**config.mk**
```make
export PLATFORM = ihp-sg13g2
export DESIGN_NAME = rr_arb_mux_flat
export DESIGN_NICKNAME = d
export VERILOG_FILES = /design/src/rtl/rr_arb_mux_if.sv /design/src/rtl/rr_arb_mux.sv /design/src/flat_wrapper.sv
export SDC_FILE = /design/constraint.sdc
export NUM_CORES = 1
export LEC_CHECK = 0
export BUFFER_PORTS_ARGS = -buffer_cell sg13g2_buf_2
export CAP_MARGIN = 0
export CORE_AREA = 20 20 83 86
export DETAILED_ROUTE_END_ITERATION = 6
export DIE_AREA = 0 0 103 106
export GPL_TIMING_DRIVEN = 0
export PLACE_DENSITY = 0.83
export SETUP_SLACK_MARGIN = 0.5
export SLEW_MARGIN = 10
export SYNTH_ARGS = -nofsm -noshare
export SYNTH_HDL_FRONTEND = slang
export SYNTH_SLANG_ARGS = --single-unit
```
**constraint.sdc**
```tcl
create_clock -name clk_i -period 2.6 [get_ports clk_i]
set_input_delay 0.13 -clock clk_i [delete_from_list [all_inputs] [get_ports clk_i]]
set_output_delay 0.13 -clock clk_i [all_outputs]
set_load 0.005 [all_outputs]
```
**src/rtl/rr_arb_mux_if.sv**
```systemverilog
// rr_arb_mux_if: handshake bundle between N_CH producers, the arbiter and one consumer.
//   mode_i      - arbitration mode (00 fixed, 01 round-robin, 10 forced, 11 = 00)
//   sel_i       - one-hot forced select (mode 10 only)
//   in_valid_i  - per-channel valid
//   in_data_i   - packed channel data, channel k at [k*W +: W]
//   in_ready_o  - per-channel ready, at most one bit set
//   out_valid_o - output register holds a beat
//   out_ready_i - consumer accepts the beat
//   out_data_o  - registered data
//   out_ch_o    - source channel of the registered beat
//   sel_err_o   - forced mode with a non one-hot select
// The slave modport is the arbiter's view; master is the surrounding logic.
interface rr_arb_mux_if #(
    parameter int unsigned N_CH = 4,
    parameter int unsigned W    = 8
);
    localparam int unsigned IW = (N_CH > 1) ? $clog2(N_CH) : 1;

    logic [1:0]        mode_i;
    logic [N_CH-1:0]   sel_i;
    logic [N_CH-1:0]   in_valid_i;
    logic [N_CH*W-1:0] in_data_i;
    logic [N_CH-1:0]   in_ready_o;
    logic              out_valid_o;
    logic              out_ready_i;
    logic [W-1:0]      out_data_o;
    logic [IW-1:0]     out_ch_o;
    logic              sel_err_o;

    modport master (
        output mode_i, sel_i, in_valid_i, in_data_i, out_ready_i,
        input  in_ready_o, out_valid_o, out_data_o, out_ch_o, sel_err_o
    );

    modport slave (
        input  mode_i, sel_i, in_valid_i, in_data_i, out_ready_i,
        output in_ready_o, out_valid_o, out_data_o, out_ch_o, sel_err_o
    );
endinterface

```
**src/rtl/rr_arb_mux.sv**
```systemverilog
// rr_arb_mux: N_CH-channel, W-bit arbitrating mux with a registered output stage.
// Picks one requesting channel per cycle (fixed priority, round-robin or forced
// one-hot select) and holds the beat until the consumer takes it.
//   clk_i - clock, rising edge
//   rst_i - synchronous active-high reset
//   bus   - rr_arb_mux_if.slave handshake bundle (see interface header)
module rr_arb_mux #(
    parameter int unsigned N_CH = 4,
    parameter int unsigned W    = 8
) (
    input  logic         clk_i,
    input  logic         rst_i,
    rr_arb_mux_if.slave  bus
);
    localparam int unsigned IW = (N_CH > 1) ? $clog2(N_CH) : 1;

    logic              out_valid_q;
    logic [W-1:0]      out_data_q;
    logic [IW-1:0]     out_ch_q;
    logic [IW-1:0]     ptr_q;

    logic              win_vld;
    logic [IW-1:0]     win_idx;
    logic [W-1:0]      win_data;
    logic              sel_err;
    logic              load;
    logic [N_CH-1:0]   in_ready;
    logic [IW-1:0]     ptr_nxt;
    logic [IW-1:0]     rr_idx;
    int                rr_pos;

    // Winner selection, load decision and grant vector.
    always_comb begin
        win_vld  = 1'b0;
        win_idx  = '0;
        win_data = '0;
        sel_err  = 1'b0;
        in_ready = '0;
        rr_pos   = 0;
        rr_idx   = '0;

        case (bus.mode_i)
            2'b01: begin
                // Walk offsets high to low so the nearest requester after ptr wins.
                for (int i = int'(N_CH) - 1; i >= 0; i--) begin
                    rr_pos = int'(ptr_q) + i;
                    if (rr_pos >= int'(N_CH)) rr_pos = rr_pos - int'(N_CH);
                    rr_idx = IW'(rr_pos);
                    if (bus.in_valid_i[rr_idx]) begin
                        win_vld = 1'b1;
                        win_idx = rr_idx;
                    end
                end
            end
            2'b10: begin
                sel_err = ~$onehot(bus.sel_i);
                if (!sel_err) begin
                    for (int k = 0; k < int'(N_CH); k++) begin
                        if (bus.sel_i[k]) begin
                            win_idx = IW'(k);
                            win_vld = bus.in_valid_i[k];
                        end
                    end
                end
            end
            default: begin
                // Descending scan: lowest valid index is assigned last.
                for (int k = int'(N_CH) - 1; k >= 0; k--) begin
                    if (bus.in_valid_i[k]) begin
                        win_vld = 1'b1;
                        win_idx = IW'(k);
                    end
                end
            end
        endcase

        for (int k = 0; k < int'(N_CH); k++) begin
            if (IW'(k) == win_idx) win_data = bus.in_data_i[k*W +: W];
        end

        // Reset blocks any handshake so nothing is lost while held in reset.
        load = ~rst_i & win_vld & (~out_valid_q | bus.out_ready_i);
        if (load) in_ready[win_idx] = 1'b1;

        ptr_nxt = (win_idx == IW'(N_CH - 1)) ? '0 : win_idx + IW'(1);
    end

    // Output register and round-robin pointer.
    always_ff @(posedge clk_i) begin
        if (rst_i) begin
            out_valid_q <= 1'b0;
            out_data_q  <= '0;
            out_ch_q    <= '0;
            ptr_q       <= '0;
        end else begin
            if (load) begin
                out_valid_q <= 1'b1;
                out_data_q  <= win_data;
                out_ch_q    <= win_idx;
                if (bus.mode_i == 2'b01) ptr_q <= ptr_nxt;
            end else if (out_valid_q && bus.out_ready_i) begin
                out_valid_q <= 1'b0;
            end
        end
    end

    assign bus.in_ready_o  = in_ready;
    assign bus.out_valid_o = out_valid_q;
    assign bus.out_data_o  = out_data_q;
    assign bus.out_ch_o    = out_ch_q;
    assign bus.sel_err_o   = sel_err;
endmodule
```
**src/flat_wrapper.sv**
```systemverilog
// flat-port wrapper written by rule: the top's interface ports become plain ports
module rr_arb_mux_flat 
#(
    parameter int unsigned N_CH = 4,
    parameter int unsigned W    = 8
)
  (clk_i, rst_i, bus_mode_i, bus_sel_i, bus_in_valid_i, bus_in_data_i, bus_out_ready_i, bus_in_ready_o, bus_out_valid_o, bus_out_data_o, bus_out_ch_o, bus_sel_err_o);
  rr_arb_mux_if #(.N_CH(N_CH), .W(W)) bus_i ();
  input  logic clk_i;
  input  logic rst_i;
  input wire logic [$bits(bus_i.mode_i)-1:0] bus_mode_i;
  input wire logic [$bits(bus_i.sel_i)-1:0] bus_sel_i;
  input wire logic [$bits(bus_i.in_valid_i)-1:0] bus_in_valid_i;
  input wire logic [$bits(bus_i.in_data_i)-1:0] bus_in_data_i;
  input wire logic [$bits(bus_i.out_ready_i)-1:0] bus_out_ready_i;
  output wire logic [$bits(bus_i.in_ready_o)-1:0] bus_in_ready_o;
  output wire logic [$bits(bus_i.out_valid_o)-1:0] bus_out_valid_o;
  output wire logic [$bits(bus_i.out_data_o)-1:0] bus_out_data_o;
  output wire logic [$bits(bus_i.out_ch_o)-1:0] bus_out_ch_o;
  output wire logic [$bits(bus_i.sel_err_o)-1:0] bus_sel_err_o;
  assign bus_i.mode_i = bus_mode_i;
  assign bus_i.sel_i = bus_sel_i;
  assign bus_i.in_valid_i = bus_in_valid_i;
  assign bus_i.in_data_i = bus_in_data_i;
  assign bus_i.out_ready_i = bus_out_ready_i;
  assign bus_in_ready_o = bus_i.in_ready_o;
  assign bus_out_valid_o = bus_i.out_valid_o;
  assign bus_out_data_o = bus_i.out_data_o;
  assign bus_out_ch_o = bus_i.out_ch_o;
  assign bus_sel_err_o = bus_i.sel_err_o;
  rr_arb_mux #(.N_CH(N_CH), .W(W)) u_core (.clk_i(clk_i), .rst_i(rst_i), .bus(bus_i));
endmodule
```
==> results of run 1 <==
-- metal layers --
metal	up-vias	routed length [um]	global-route usage
Metal4	0	240	0.001839
Metal2	540	3313	0.2129
Metal3	56	1781	0.07933
Metal1	636	-	-
Metal5	-	0	0
-- critical path: cells and delay by family, from the launching register on --
| family | cells | cell delay [ns] |
|---|---|---|
| AO/OA/AOI/OAI | 3 | 0.33 |
| flip-flops | 1 | 0.23 |
| AND/OR/NAND/NOR | 2 | 0.22 |
| buffers and inverters | 4 | 0.53 |
-- power by group --
group          switching [W]  internal (W)  total (W)
combinational      0.0000642     0.0000724   0.000137
sequential        0.00000577      0.000288   0.000294
clock              0.0000440     0.0000245  0.0000685
total               0.000114      0.000385   0.000499
-- Yosys cell counts --
| master | count |
|---|---|
| a221oi_1 | 7 |
| tiehi | 1 |
| nor2_1 | 10 |
| nor2b_1 | 7 |
| buf_1 | 4 |
| or2_1 | 4 |
| dfrbpq_1 | 13 |
| mux4_1 | 4 |
| nor4_1 | 2 |
| nand2_1 | 10 |
| buf_2 | 2 |
| a21o_1 | 2 |
| inv_1 | 11 |
| nor3_2 | 2 |
| xnor2_1 | 4 |
| a21oi_1 | 15 |
| mux2_1 | 4 |
| or4_1 | 1 |
| nand3b_1 | 1 |
| nand2b_1 | 11 |
| o21ai_1 | 6 |
| nor3_1 | 2 |
| a22oi_1 | 6 |
| or3_1 | 1 |
| and2_1 | 3 |
| nand2b_2 | 1 |
-- registers in the layout, summed over array words and instances (netlist names) --
signal                  count
u_core.bus.out_data_o       8
u_core.bus.out_ch_o         2
u_core.ptr_q                2
u_core.bus.out_valid_o      1
-- area by class of cell --
class / instances / area, um^2 / share of cell area
clock inverter: 1 / 5.443 / 0.002075
sequential: 13 / 636.9 / 0.2427
timing repair buffer: 66 / 587.9 / 0.2241
buffer: 6 / 47.17 / 0.01798
inverter: 11 / 59.88 / 0.02282
tie: 13 / 94.35 / 0.03596
multi-input combinational: 103 / 1165 / 0.4440
clock buffer: 3 / 27.22 / 0.01037
-- worst paths after layout --
path | slack (ns) | startpoint | endpoint
worst min-delay path | 0.10 | rst_i | u_core.bus.out_data_o[4]$_SDFFE_PP0P_
worst max-delay path | 0.97 | u_core.ptr_q[1]$_SDFFE_PP0P_ | bus_in_ready_o[2]
worst min register to register | 0.31 | u_core.bus.out_data_o[7]$_SDFFE_PP0P_ | u_core.bus.out_data_o[7]$_SDFFE_PP0P_
worst max register to register | 1.01 | u_core.ptr_q[1]$_SDFFE_PP0P_ | u_core.bus.out_data_o[6]$_SDFFE_PP0P_
-- per-stage QoR --
stage	instance area, um^2	hold slack, ns
global placement	2547	0.2852
CTS	2624	0.09683
finish	2624	0.1050
global route	2624	0.08982
floorplan	2003	0.1858
detailed placement	2591	0.2914
-- cells by family (layout without fill, tap and decap cells) --
kind of cell | count (synthesis) | count (layout) | synth area share
compound gates | 36 | 36 | 0.1997
xor+xnor | 4 | 4 | 0.03031
buf+inv | 17 | 87 | 0.05588
flops | 13 | 13 | 0.3324
mux | 8 | 8 | 0.1174
other cells | 1 | 13 | 0.003788
simple gates | 55 | 55 | 0.2604
-- layout by cell type, fill, tap and decap left out --
master / count
a21o_1: 2
a21oi_1: 15
a221oi_1: 7
a22oi_1: 6
and2_1: 3
buf_1: 10
buf_2: 65
dfrbpq_1: 13
inv_1: 12
mux2_1: 4
mux4_1: 4
nand2_1: 10
nand2b_1: 11
nand2b_2: 1
nand3b_1: 1
nor2_1: 10
nor2b_1: 7
nor3_1: 2
nor3_2: 2
nor4_1: 2
o21ai_1: 6
or2_1: 4
or3_1: 1
or4_1: 1
tiehi: 13
xnor2_1: 4
==> results.ini, run 1 <==
[outcome]
status = finished, final reports clean

[pwr]
ir_worst_vdd_v = 0.002527
power_leakage_nw = 88.19
powerDensity_nw_per_um2 = 190.2
p_total_w = 0.0004990

[yosys]
synth_largest_area_cell = dfrbpq_1
synth_top_area_frac = 0.3324
ys_seq_area_frac = 0.3324
synth-seq-cells = 13
syn_area_per_cell_um2 = 14.30
synth_area_leaders = dfrbpq_1 33%, mux4_1 8.0%, a21oi_1 7.1%
synth.distinct_cells = 26
syn-cell-area_um2 = 1916
yosys_warnings = 1
synthCells = 134

[cells_and_area]
fin_nets = 262
antenna_cells = 0
fillers = 185
utilization = 0.6952
stdcell_count = 216
drive_gt1_frac = 0.3148
syn_to_final_growth_pct = 36.93

[global_routing]
grt_max_degree = 9
first_global_vias = 1203
antenna_found_initial = 0
grt_overflow_total = 0
grt_pass1_wl_um = 8071
grt_use_total = 0.06820

[worst_setup_path]
required_ns = 2.47
cp-end-kind = output pin
critPathLaunchType = flop
crit_type = flop to output pin
cp.arrival_ns = 1.50
worst_path_max_delay_cell = dfrbpq_1
cpPeakStageDelay_ns = 0.23
rr_worst_depth = 9
crit_chain = nor2_1 > a22oi_1 > o21ai_1 > a21o_1 > buf_2 > buf_1 > buf_1 > nor2b_1 > buf_2
worstPathMaxFanout = 8

[timing]
tightestPinTransition_ns = 0.2691
post-route-period-util = 0.6276
skew_ns = 0.007080
fmax_ghz = 0.6128
relSlewSlack = 0.8927
drv_slew = 0
setup_ws_ns = 0.9682
hold_viol = 0
fin_crit_ns = 1.632
fanout_violations = 0
rsz0062_at_grt = no
setup_violations = 0
tns_ns = 0

[floorplanning]
pin_count = 61
initial_core_util = 0.5077
die_w_um = 103
row_count = 16
coreArea_um2 = 3774
chipHeight_um = 106
dieArea_um2 = 10920
tap_cells = 0

[clock_network]
cts.sinks = 13
numCtsBuffers = 3
post_cts_resized = 0
clk_pin_slew_ns = 0.08
cts_tree = done
root_buffer = buf_2
clockBufferDepth = 2
holdBufCountCts = 0
post-cts-setup-buffer-count = 0
cts_max_level = 1
insertion_delay_ns = 0.18

[hold_path]
hold_path_class = input pin to flop
hold_depth = 2

[detailed_routing]
wl_per_cell_um = 24.69
ant_nets = 0
vias = 1232
via_per_inst = 5.704
drc_errors = 0
first_pass_iters = 4
drt-initial-drc-count = 69
wirelength_um = 5334

[place]
dp_hpwl_um = 4703
place_congestion = 0.5785
io_buffers = 60
placedCellCount = 212
pre_cts_ws_ns = 0.9004

[run]
max-cap-violations = 0

(Power assumes the default switching activity.)
==> run 2, diff against run 1 <==
--- a/config.mk
+++ b/config.mk
@@ -5,13 +5,14 @@
 export SDC_FILE = /design/constraint.sdc
 export NUM_CORES = 1
 export LEC_CHECK = 0
+export ABC_AREA = 1
 export BUFFER_PORTS_ARGS = -buffer_cell sg13g2_buf_2
 export CAP_MARGIN = 0
-export CORE_AREA = 20 20 83 86
+export CORE_MARGIN = 20
+export CORE_UTILIZATION = 46
 export DETAILED_ROUTE_END_ITERATION = 6
-export DIE_AREA = 0 0 103 106
 export GPL_TIMING_DRIVEN = 0
-export PLACE_DENSITY = 0.83
+export PLACE_DENSITY = 0.78
 export SETUP_SLACK_MARGIN = 0.5
 export SLEW_MARGIN = 10
 export SYNTH_ARGS = -nofsm -noshare
==> constraint.sdc (replaced) <==
create_clock -name clk_i -period 1.3 [get_ports clk_i]
set_input_delay 0.065 -clock clk_i [delete_from_list [all_inputs] [get_ports clk_i]]
set_output_delay 0.065 -clock clk_i [all_outputs]
set_load 0.005 [all_outputs]
==> run 2 against run 1 <==
Compared with the run above: the flow now finishes with violations (setup timing); first-iteration DRC count increased by 38%; clock skew rose by 0.0047 ns; non-clock buffer count grew 39; register-to-register slack worse by 1.4 ns; clock power grew to 2.8 times the previous value; final area increased by 52%; largest cell class unchanged; largest power group is now combinational cells; highest routed layer unchanged.
==> results.ini, run 2 <==
[outcome]
status = finished with violations
violations = setup timing

[place]
io_buffers = 60
placedCellCount = 298
dp_hpwl_um = 5446
dpl-instance-area_um2 = 3202
place_congestion = 0.5329

[cells_and_area]
fin_nets = 381
layout_commonest_cell = buf_2
stdcell_area_um2 = 3984
layout_common_cells = 66 x buf_2, 26 x buf_1, 25 x nand3_1
drive_gt1_frac = 0.4000
ff_latch_area_um2 = 640.5
largest_reg_flops = 8
syn_to_final_growth_pct = 63.51
multiInputGateArea_um2 = 1611
fillers = 211
stdcell_count = 335
antenna_cells = 0

[global_routing]
grt_overflow_total = 0
grt_max_degree = 9
antenna_found_initial = 0
grt_use_total = 0.07836
grt_pass1_wl_um = 11050
first_global_vias = 1757

[timing]
fmax_ghz = 0.6025
setup_violations = 16
tightestPinTransition_ns = 0.2072
skew_ns = 0.01178
fanout_violations = 0
relSlewSlack = 0.9174
setup_ws_ns = -0.3598
fin_crit_ns = 1.660
hold_viol = 0
rsz0062_at_grt = yes
post-route-period-util = 1.277
drv_slew = 0

[clock_network]
root_buffer = buf_4
insertion_delay_ns = 0.19
clockBufferDepth = 2
cts_tree = done
numCtsBuffers = 3
clk_pin_slew_ns = 0.05
cts.sinks = 13
cts_max_level = 1

[yosys]
ys_seq_area_frac = 0.2614
synth_top_area_frac = 0.2614
synth_most_common_cell = nand2_1
yosys_warnings = 1
synth_largest_area_cell = dfrbpq_1
synth-seq-cells = 13
syn_area_per_cell_um2 = 11.23
synthCells = 217
synth.distinct_cells = 25
synth_area_leaders = dfrbpq_1 26%, nand2_1 9.8%, nand3_1 9.3%
netlist_top_cells_count = 33 x nand2_1, 28 x nor2_1, 25 x nand3_1
synth_flop_cell = dfrbpq_1
syn-cell-area_um2 = 2437

[floorplanning]
die_w_um = 112.8
coreArea_um2 = 4932
chipHeight_um = 112.8
dieArea_um2 = 12720
row_count = 18
tap_cells = 0
pin_count = 61
initial_core_util = 0.4941

[pwr]
power_leakage_nw = 99.32
p_total_w = 0.001397
powerDensity_nw_per_um2 = 350.6
ir_worst_vdd_v = 0.005291

[detailed_routing]
vias = 1862
via_per_inst = 5.558
drt-initial-drc-count = 95
wl_metal3_um = 3111
drc_errors = 0
wl_per_cell_um = 24.13
first_pass_iters = 4
ant_nets = 0
wirelength_um = 8085
metal4_length_um = 539
wl_metal2_um = 4435

[worst_setup_path]
required_ns = 1.36
critPathLaunchType = flop
crit_start = u_core.ptr_q[0]$_SDFFE_PP0P_
cp.arrival_ns = 1.72
crit_type = flop to flop
cp-end-kind = flop
r2r_start = u_core.ptr_q[0]$_SDFFE_PP0P_
worstPathMaxFanout = 8

[hold_path]
hold_path_startpoint = rst_i
hold_path_class = input pin to flop

[run]
max-cap-violations = 0

run 2: cell count changes after synthesis, moves of 8 or more:
| cell | before | now |
|---|---|---|
| nand3_1 | 0 | 25 |
| nand2b_1 | 11 | 3 |
| nand4_1 | 0 | 14 |
| nand2_1 | 10 | 33 |
| inv_1 | 11 | 24 |
| nor2_1 | 10 | 28 |
run 2: logic make-up (layout without fill, tap and decap cells):
logic type	count (synthesis)	after routing	synth area share
AO/OA/AOI/OAI	32	32	0.1206
buffers and inverters	35	141	0.1229
AND/OR/NAND/NOR	134	134	0.4803
other	1	13	0.002978
flip-flops	13	13	0.2614
XOR/XNOR	2	2	0.01191
run 2: power breakdown:
group,switching [W],internal (W),total [W]
registers,0.0000115,0.000583,0.000594
logic,0.000282,0.000329,0.000611
clock network,0.000104,0.0000880,0.000192
total,0.000398,0.000999,0.00140
run 2: path summary, 6_finish.rpt:
kind	cells after the start	slack, ns	end
max reg2reg	16	-0.36	u_core.bus.out_data_o[4]$_SDFFE_PP0P_
max	16	-0.36	u_core.bus.out_data_o[4]$_SDFFE_PP0P_
min	3	0.10	u_core.bus.out_data_o[4]$_SDFFE_PP0P_
min reg2reg	2	0.32	u_core.bus.out_ch_o[0]$_SDFFE_PP0P_
run 2: worst max-delay path, cell delays in order, from the launching register on:
cell and delay, ns:
dfrbpq_2 0.20, buf_16 0.08, buf_16 0.07, inv_8 0.03, nand2_1 0.06, nand2_2 0.06
nor2_2 0.05, nor2_1 0.12, nor2b_1 0.16, nor2b_1 0.06, nor2b_2 0.10, nand3_1 0.13
buf_2 0.12, nor2b_1 0.11, nor2_1 0.06, nor2b_2 0.09, nor2b_2 0.05
run 2: per-layer routing:
metal / vias to the layer above / part of all wire / GRT usage
Metal5: - / 0 / 0
Metal4: 0 / 0.067 / 0
Metal3: 92 / 0.38 / 0.1129
Metal2: 821 / 0.55 / 0.2140
Metal1: 949 / - / -
run 2: cell type report:
type | instances | area share
inverters | 26 | 0.04645
plain buffers | 9 | 0.05237
clock buffers | 3 | 0.01093
repair buffers | 102 | 0.3001
flip-flops and latches | 13 | 0.1607
clock inverters | 1 | 0.001366
multi-input cells | 168 | 0.4044
tie cells | 13 | 0.02368
run 2: timing repair:
action,CTS,global route
setup buffers,19,14
hold buffers,0,0
endpoints found under the setup margin,17,17
pin swaps,20,13
gates resized for setup,53,14
run 2: metrics by stage:
stage | utilization | hold slack (ns) | setup WS [ns] | setup TNS [ns]
CTS | 0.7586 | 0.08001 | -0.1996 | -2.343
detailed placement | 0.6494 | 0.2697 | -0.7176 | -8.769
global placement | 0.6361 | 0.2692 | -0.1794 | -1.475
global route | 0.8079 | 0.09534 | -0.4268 | -5.651
floorplan | - | 0.1899 | -0.005801 | -0.005801
finish | 0.8079 | 0.1038 | -0.3598 | -4.288
==> run 3, diff against run 2 <==
--- a/config.mk
+++ b/config.mk
@@ -9,11 +9,13 @@
 export BUFFER_PORTS_ARGS = -buffer_cell sg13g2_buf_2
 export CAP_MARGIN = 0
 export CORE_MARGIN = 20
-export CORE_UTILIZATION = 46
+export CORE_UTILIZATION = 47
+export CTS_BUF_LIST = sg13g2_buf_4
 export DETAILED_ROUTE_END_ITERATION = 6
 export GPL_TIMING_DRIVEN = 0
-export PLACE_DENSITY = 0.78
+export PLACE_DENSITY = 0.79
 export SETUP_SLACK_MARGIN = 0.5
+export SKIP_CTS_REPAIR_TIMING = 1
 export SLEW_MARGIN = 10
 export SYNTH_ARGS = -nofsm -noshare
 export SYNTH_HDL_FRONTEND = slang
==> constraint.sdc (replaced) <==
create_clock -name clk_i -period 1.3 [get_ports clk_i]
set_input_delay 0.26 -clock clk_i [delete_from_list [all_inputs] [get_ports clk_i]]
set_output_delay 0.26 -clock clk_i [all_outputs]
set_load 0.005 [all_outputs]
==> run 3 against run 2 <==
Compared with the run above: the run still ends with setup timing unresolved; combinational power fell by 9.7%; final area down 1.7%; non-clock buffer count is 1 higher; first-iteration DRC count increased by 6.3%; maximum frequency is 8.3% lower; largest cell class unchanged; highest routed layer unchanged.
==> results.ini, run 3 (synthesis results as in run 2) <==
[floorplanning]
coreArea_um2 = 4866
chipHeight_um = 112.0
pin_count = 61
row_count = 18
initial_core_util = 0.5007
dieArea_um2 = 12550
die_w_um = 112.0
tap_cells = 0

[detailed_routing]
wirelength_um = 7542
first_pass_iters = 4
via_per_inst = 5.506
wl_per_cell_um = 22.45
ant_nets = 0
drt-initial-drc-count = 101
drc_errors = 0
vias = 1850

[cells_and_area]
antenna_cells = 0
fin_nets = 382
drive_gt1_frac = 0.4018
layout_common_cells = 60 x buf_2, 35 x buf_1, 25 x nand3_1
utilization = 0.8050
fillers = 219
largest_reg_flops = 8
syn_to_final_growth_pct = 60.76
layout_commonest_cell = buf_2

[worst_setup_path]
required_ns = 1.04
crit_path_frequent_cell = nand2_2
crit_type = flop to output pin
cpPeakStageDelay_ns = 0.21
cp-end-kind = output pin
worstPathMaxFanout = 8
critPathLaunchType = flop
worst_path_max_delay_cell = dfrbpq_2
cp.arrival_ns = 1.55
crit_chain = buf_16 > buf_16 > xnor2_1 > nand2_2 > nor2b_2 > o21ai_1 > a21oi_1 > nand2_2 > nand2_2 > buf_8 > nand2_2 > nor2_2 > buf_2

[timing]
hold_slack_ns = 0.2765
drv_slew = 0
skew_ns = 0.001812
fanout_violations = 0
fmax_ghz = 0.5526
hold_viol = 0
relSlewSlack = 0.9289
rsz0062_at_grt = yes
setup_violations = 16
tns_ns = -5.436
setup_ws_ns = -0.5097
fin_crit_ns = 1.810
tightestPinTransition_ns = 0.1783
post-route-period-util = 1.392

[clock_network]
cts.sinks = 13
root_buffer = buf_4
cts_max_level = 1
insertion_delay_ns = 0.18
cts_tree = done
numCtsBuffers = 3
clockBufferDepth = 2
clk_pin_slew_ns = 0.05

[global_routing]
antenna_found_initial = 0
first_global_vias = 1626
grt_use_total = 0.07130
grt_overflow_total = 0
grt_max_degree = 9
grt_pass1_wl_um = 9900

[run]
max-cap-violations = 0

[outcome]
status = finished with violations
violations = setup timing

[pwr]
p_total_w = 0.001335
powerDensity_nw_per_um2 = 340.8
power_leakage_nw = 92.41
ir_worst_vdd_v = 0.001841

[place]
pre_cts_ws_ns = -0.6259
place_congestion = 0.5558
dp_hpwl_um = 5448
io_buffers = 60

[hold_path]
hold_path_class = input pin to flop

## run 3: cell count changes in the layout (fill, tap and decap cells not counted), sizes merged
cell / previous run / this run
buf: 114 / 115
## run 3: critical path, delay by kind of cell, from the launching register on
family	cells	cell delay, ns
buffers and inverters	4	0.33
and+or+nand+nor	6	0.51
xor gates and xnor gates	1	0.14
DFF	1	0.21
AOI/OAI and AO/OA	2	0.19
## run 3: final cells by class
type / count / area, um^2 / area share
buffer: 9 / 194.1 / 0.04956
sequential: 13 / 638.7 / 0.1630
clock buffer: 3 / 43.55 / 0.01112
tie: 13 / 94.35 / 0.02409
multi-input combinational: 168 / 1657 / 0.4229
inverter: 26 / 179.6 / 0.04585
timing repair buffer: 103 / 1105 / 0.2821
clock inverter: 1 / 5.443 / 0.001390
## run 3: power by group
group          switching [W]  internal (W)
clock network       0.000100     0.0000879
logic               0.000261      0.000291
registers          0.0000122      0.000582
total               0.000373      0.000962
## run 3: worst paths after layout
path | slack [ns] | cells after the start | start | endpoint
min reg2reg | 0.31 | 2 | u_core.bus.out_ch_o[1]$_SDFFE_PP0P_ | u_core.bus.out_ch_o[1]$_SDFFE_PP0P_
min | 0.28 | 3 | rst_i | u_core.bus.out_data_o[4]$_SDFFE_PP0P_
max reg2reg | -0.41 | 17 | u_core.ptr_q[0]$_SDFFE_PP0P_ | u_core.bus.out_data_o[4]$_SDFFE_PP0P_
max | -0.51 | 13 | u_core.ptr_q[0]$_SDFFE_PP0P_ | bus_in_ready_o[1]
## run 3: through the flow
stage,cell area [um^2],std cells
2_1_floorplan,2566,229
3_3_place_gp,3110,289
3_5_place_dp,3175,298
4_1_cts,3224,302
5_1_grt,3917,336
6_report,3917,336
## run 3: routing by layer
layer | GRT usage | share of wire | wire length (um) | vias up
Metal2 | 0.1842 | 0.53 | 3963 | 810
Metal4 | 0 | 0.064 | 485 | 0
Metal1 | - | - | - | 955
Metal5 | 0 | 0 | 0 | -
Metal3 | 0.1107 | 0.41 | 3093 | 85
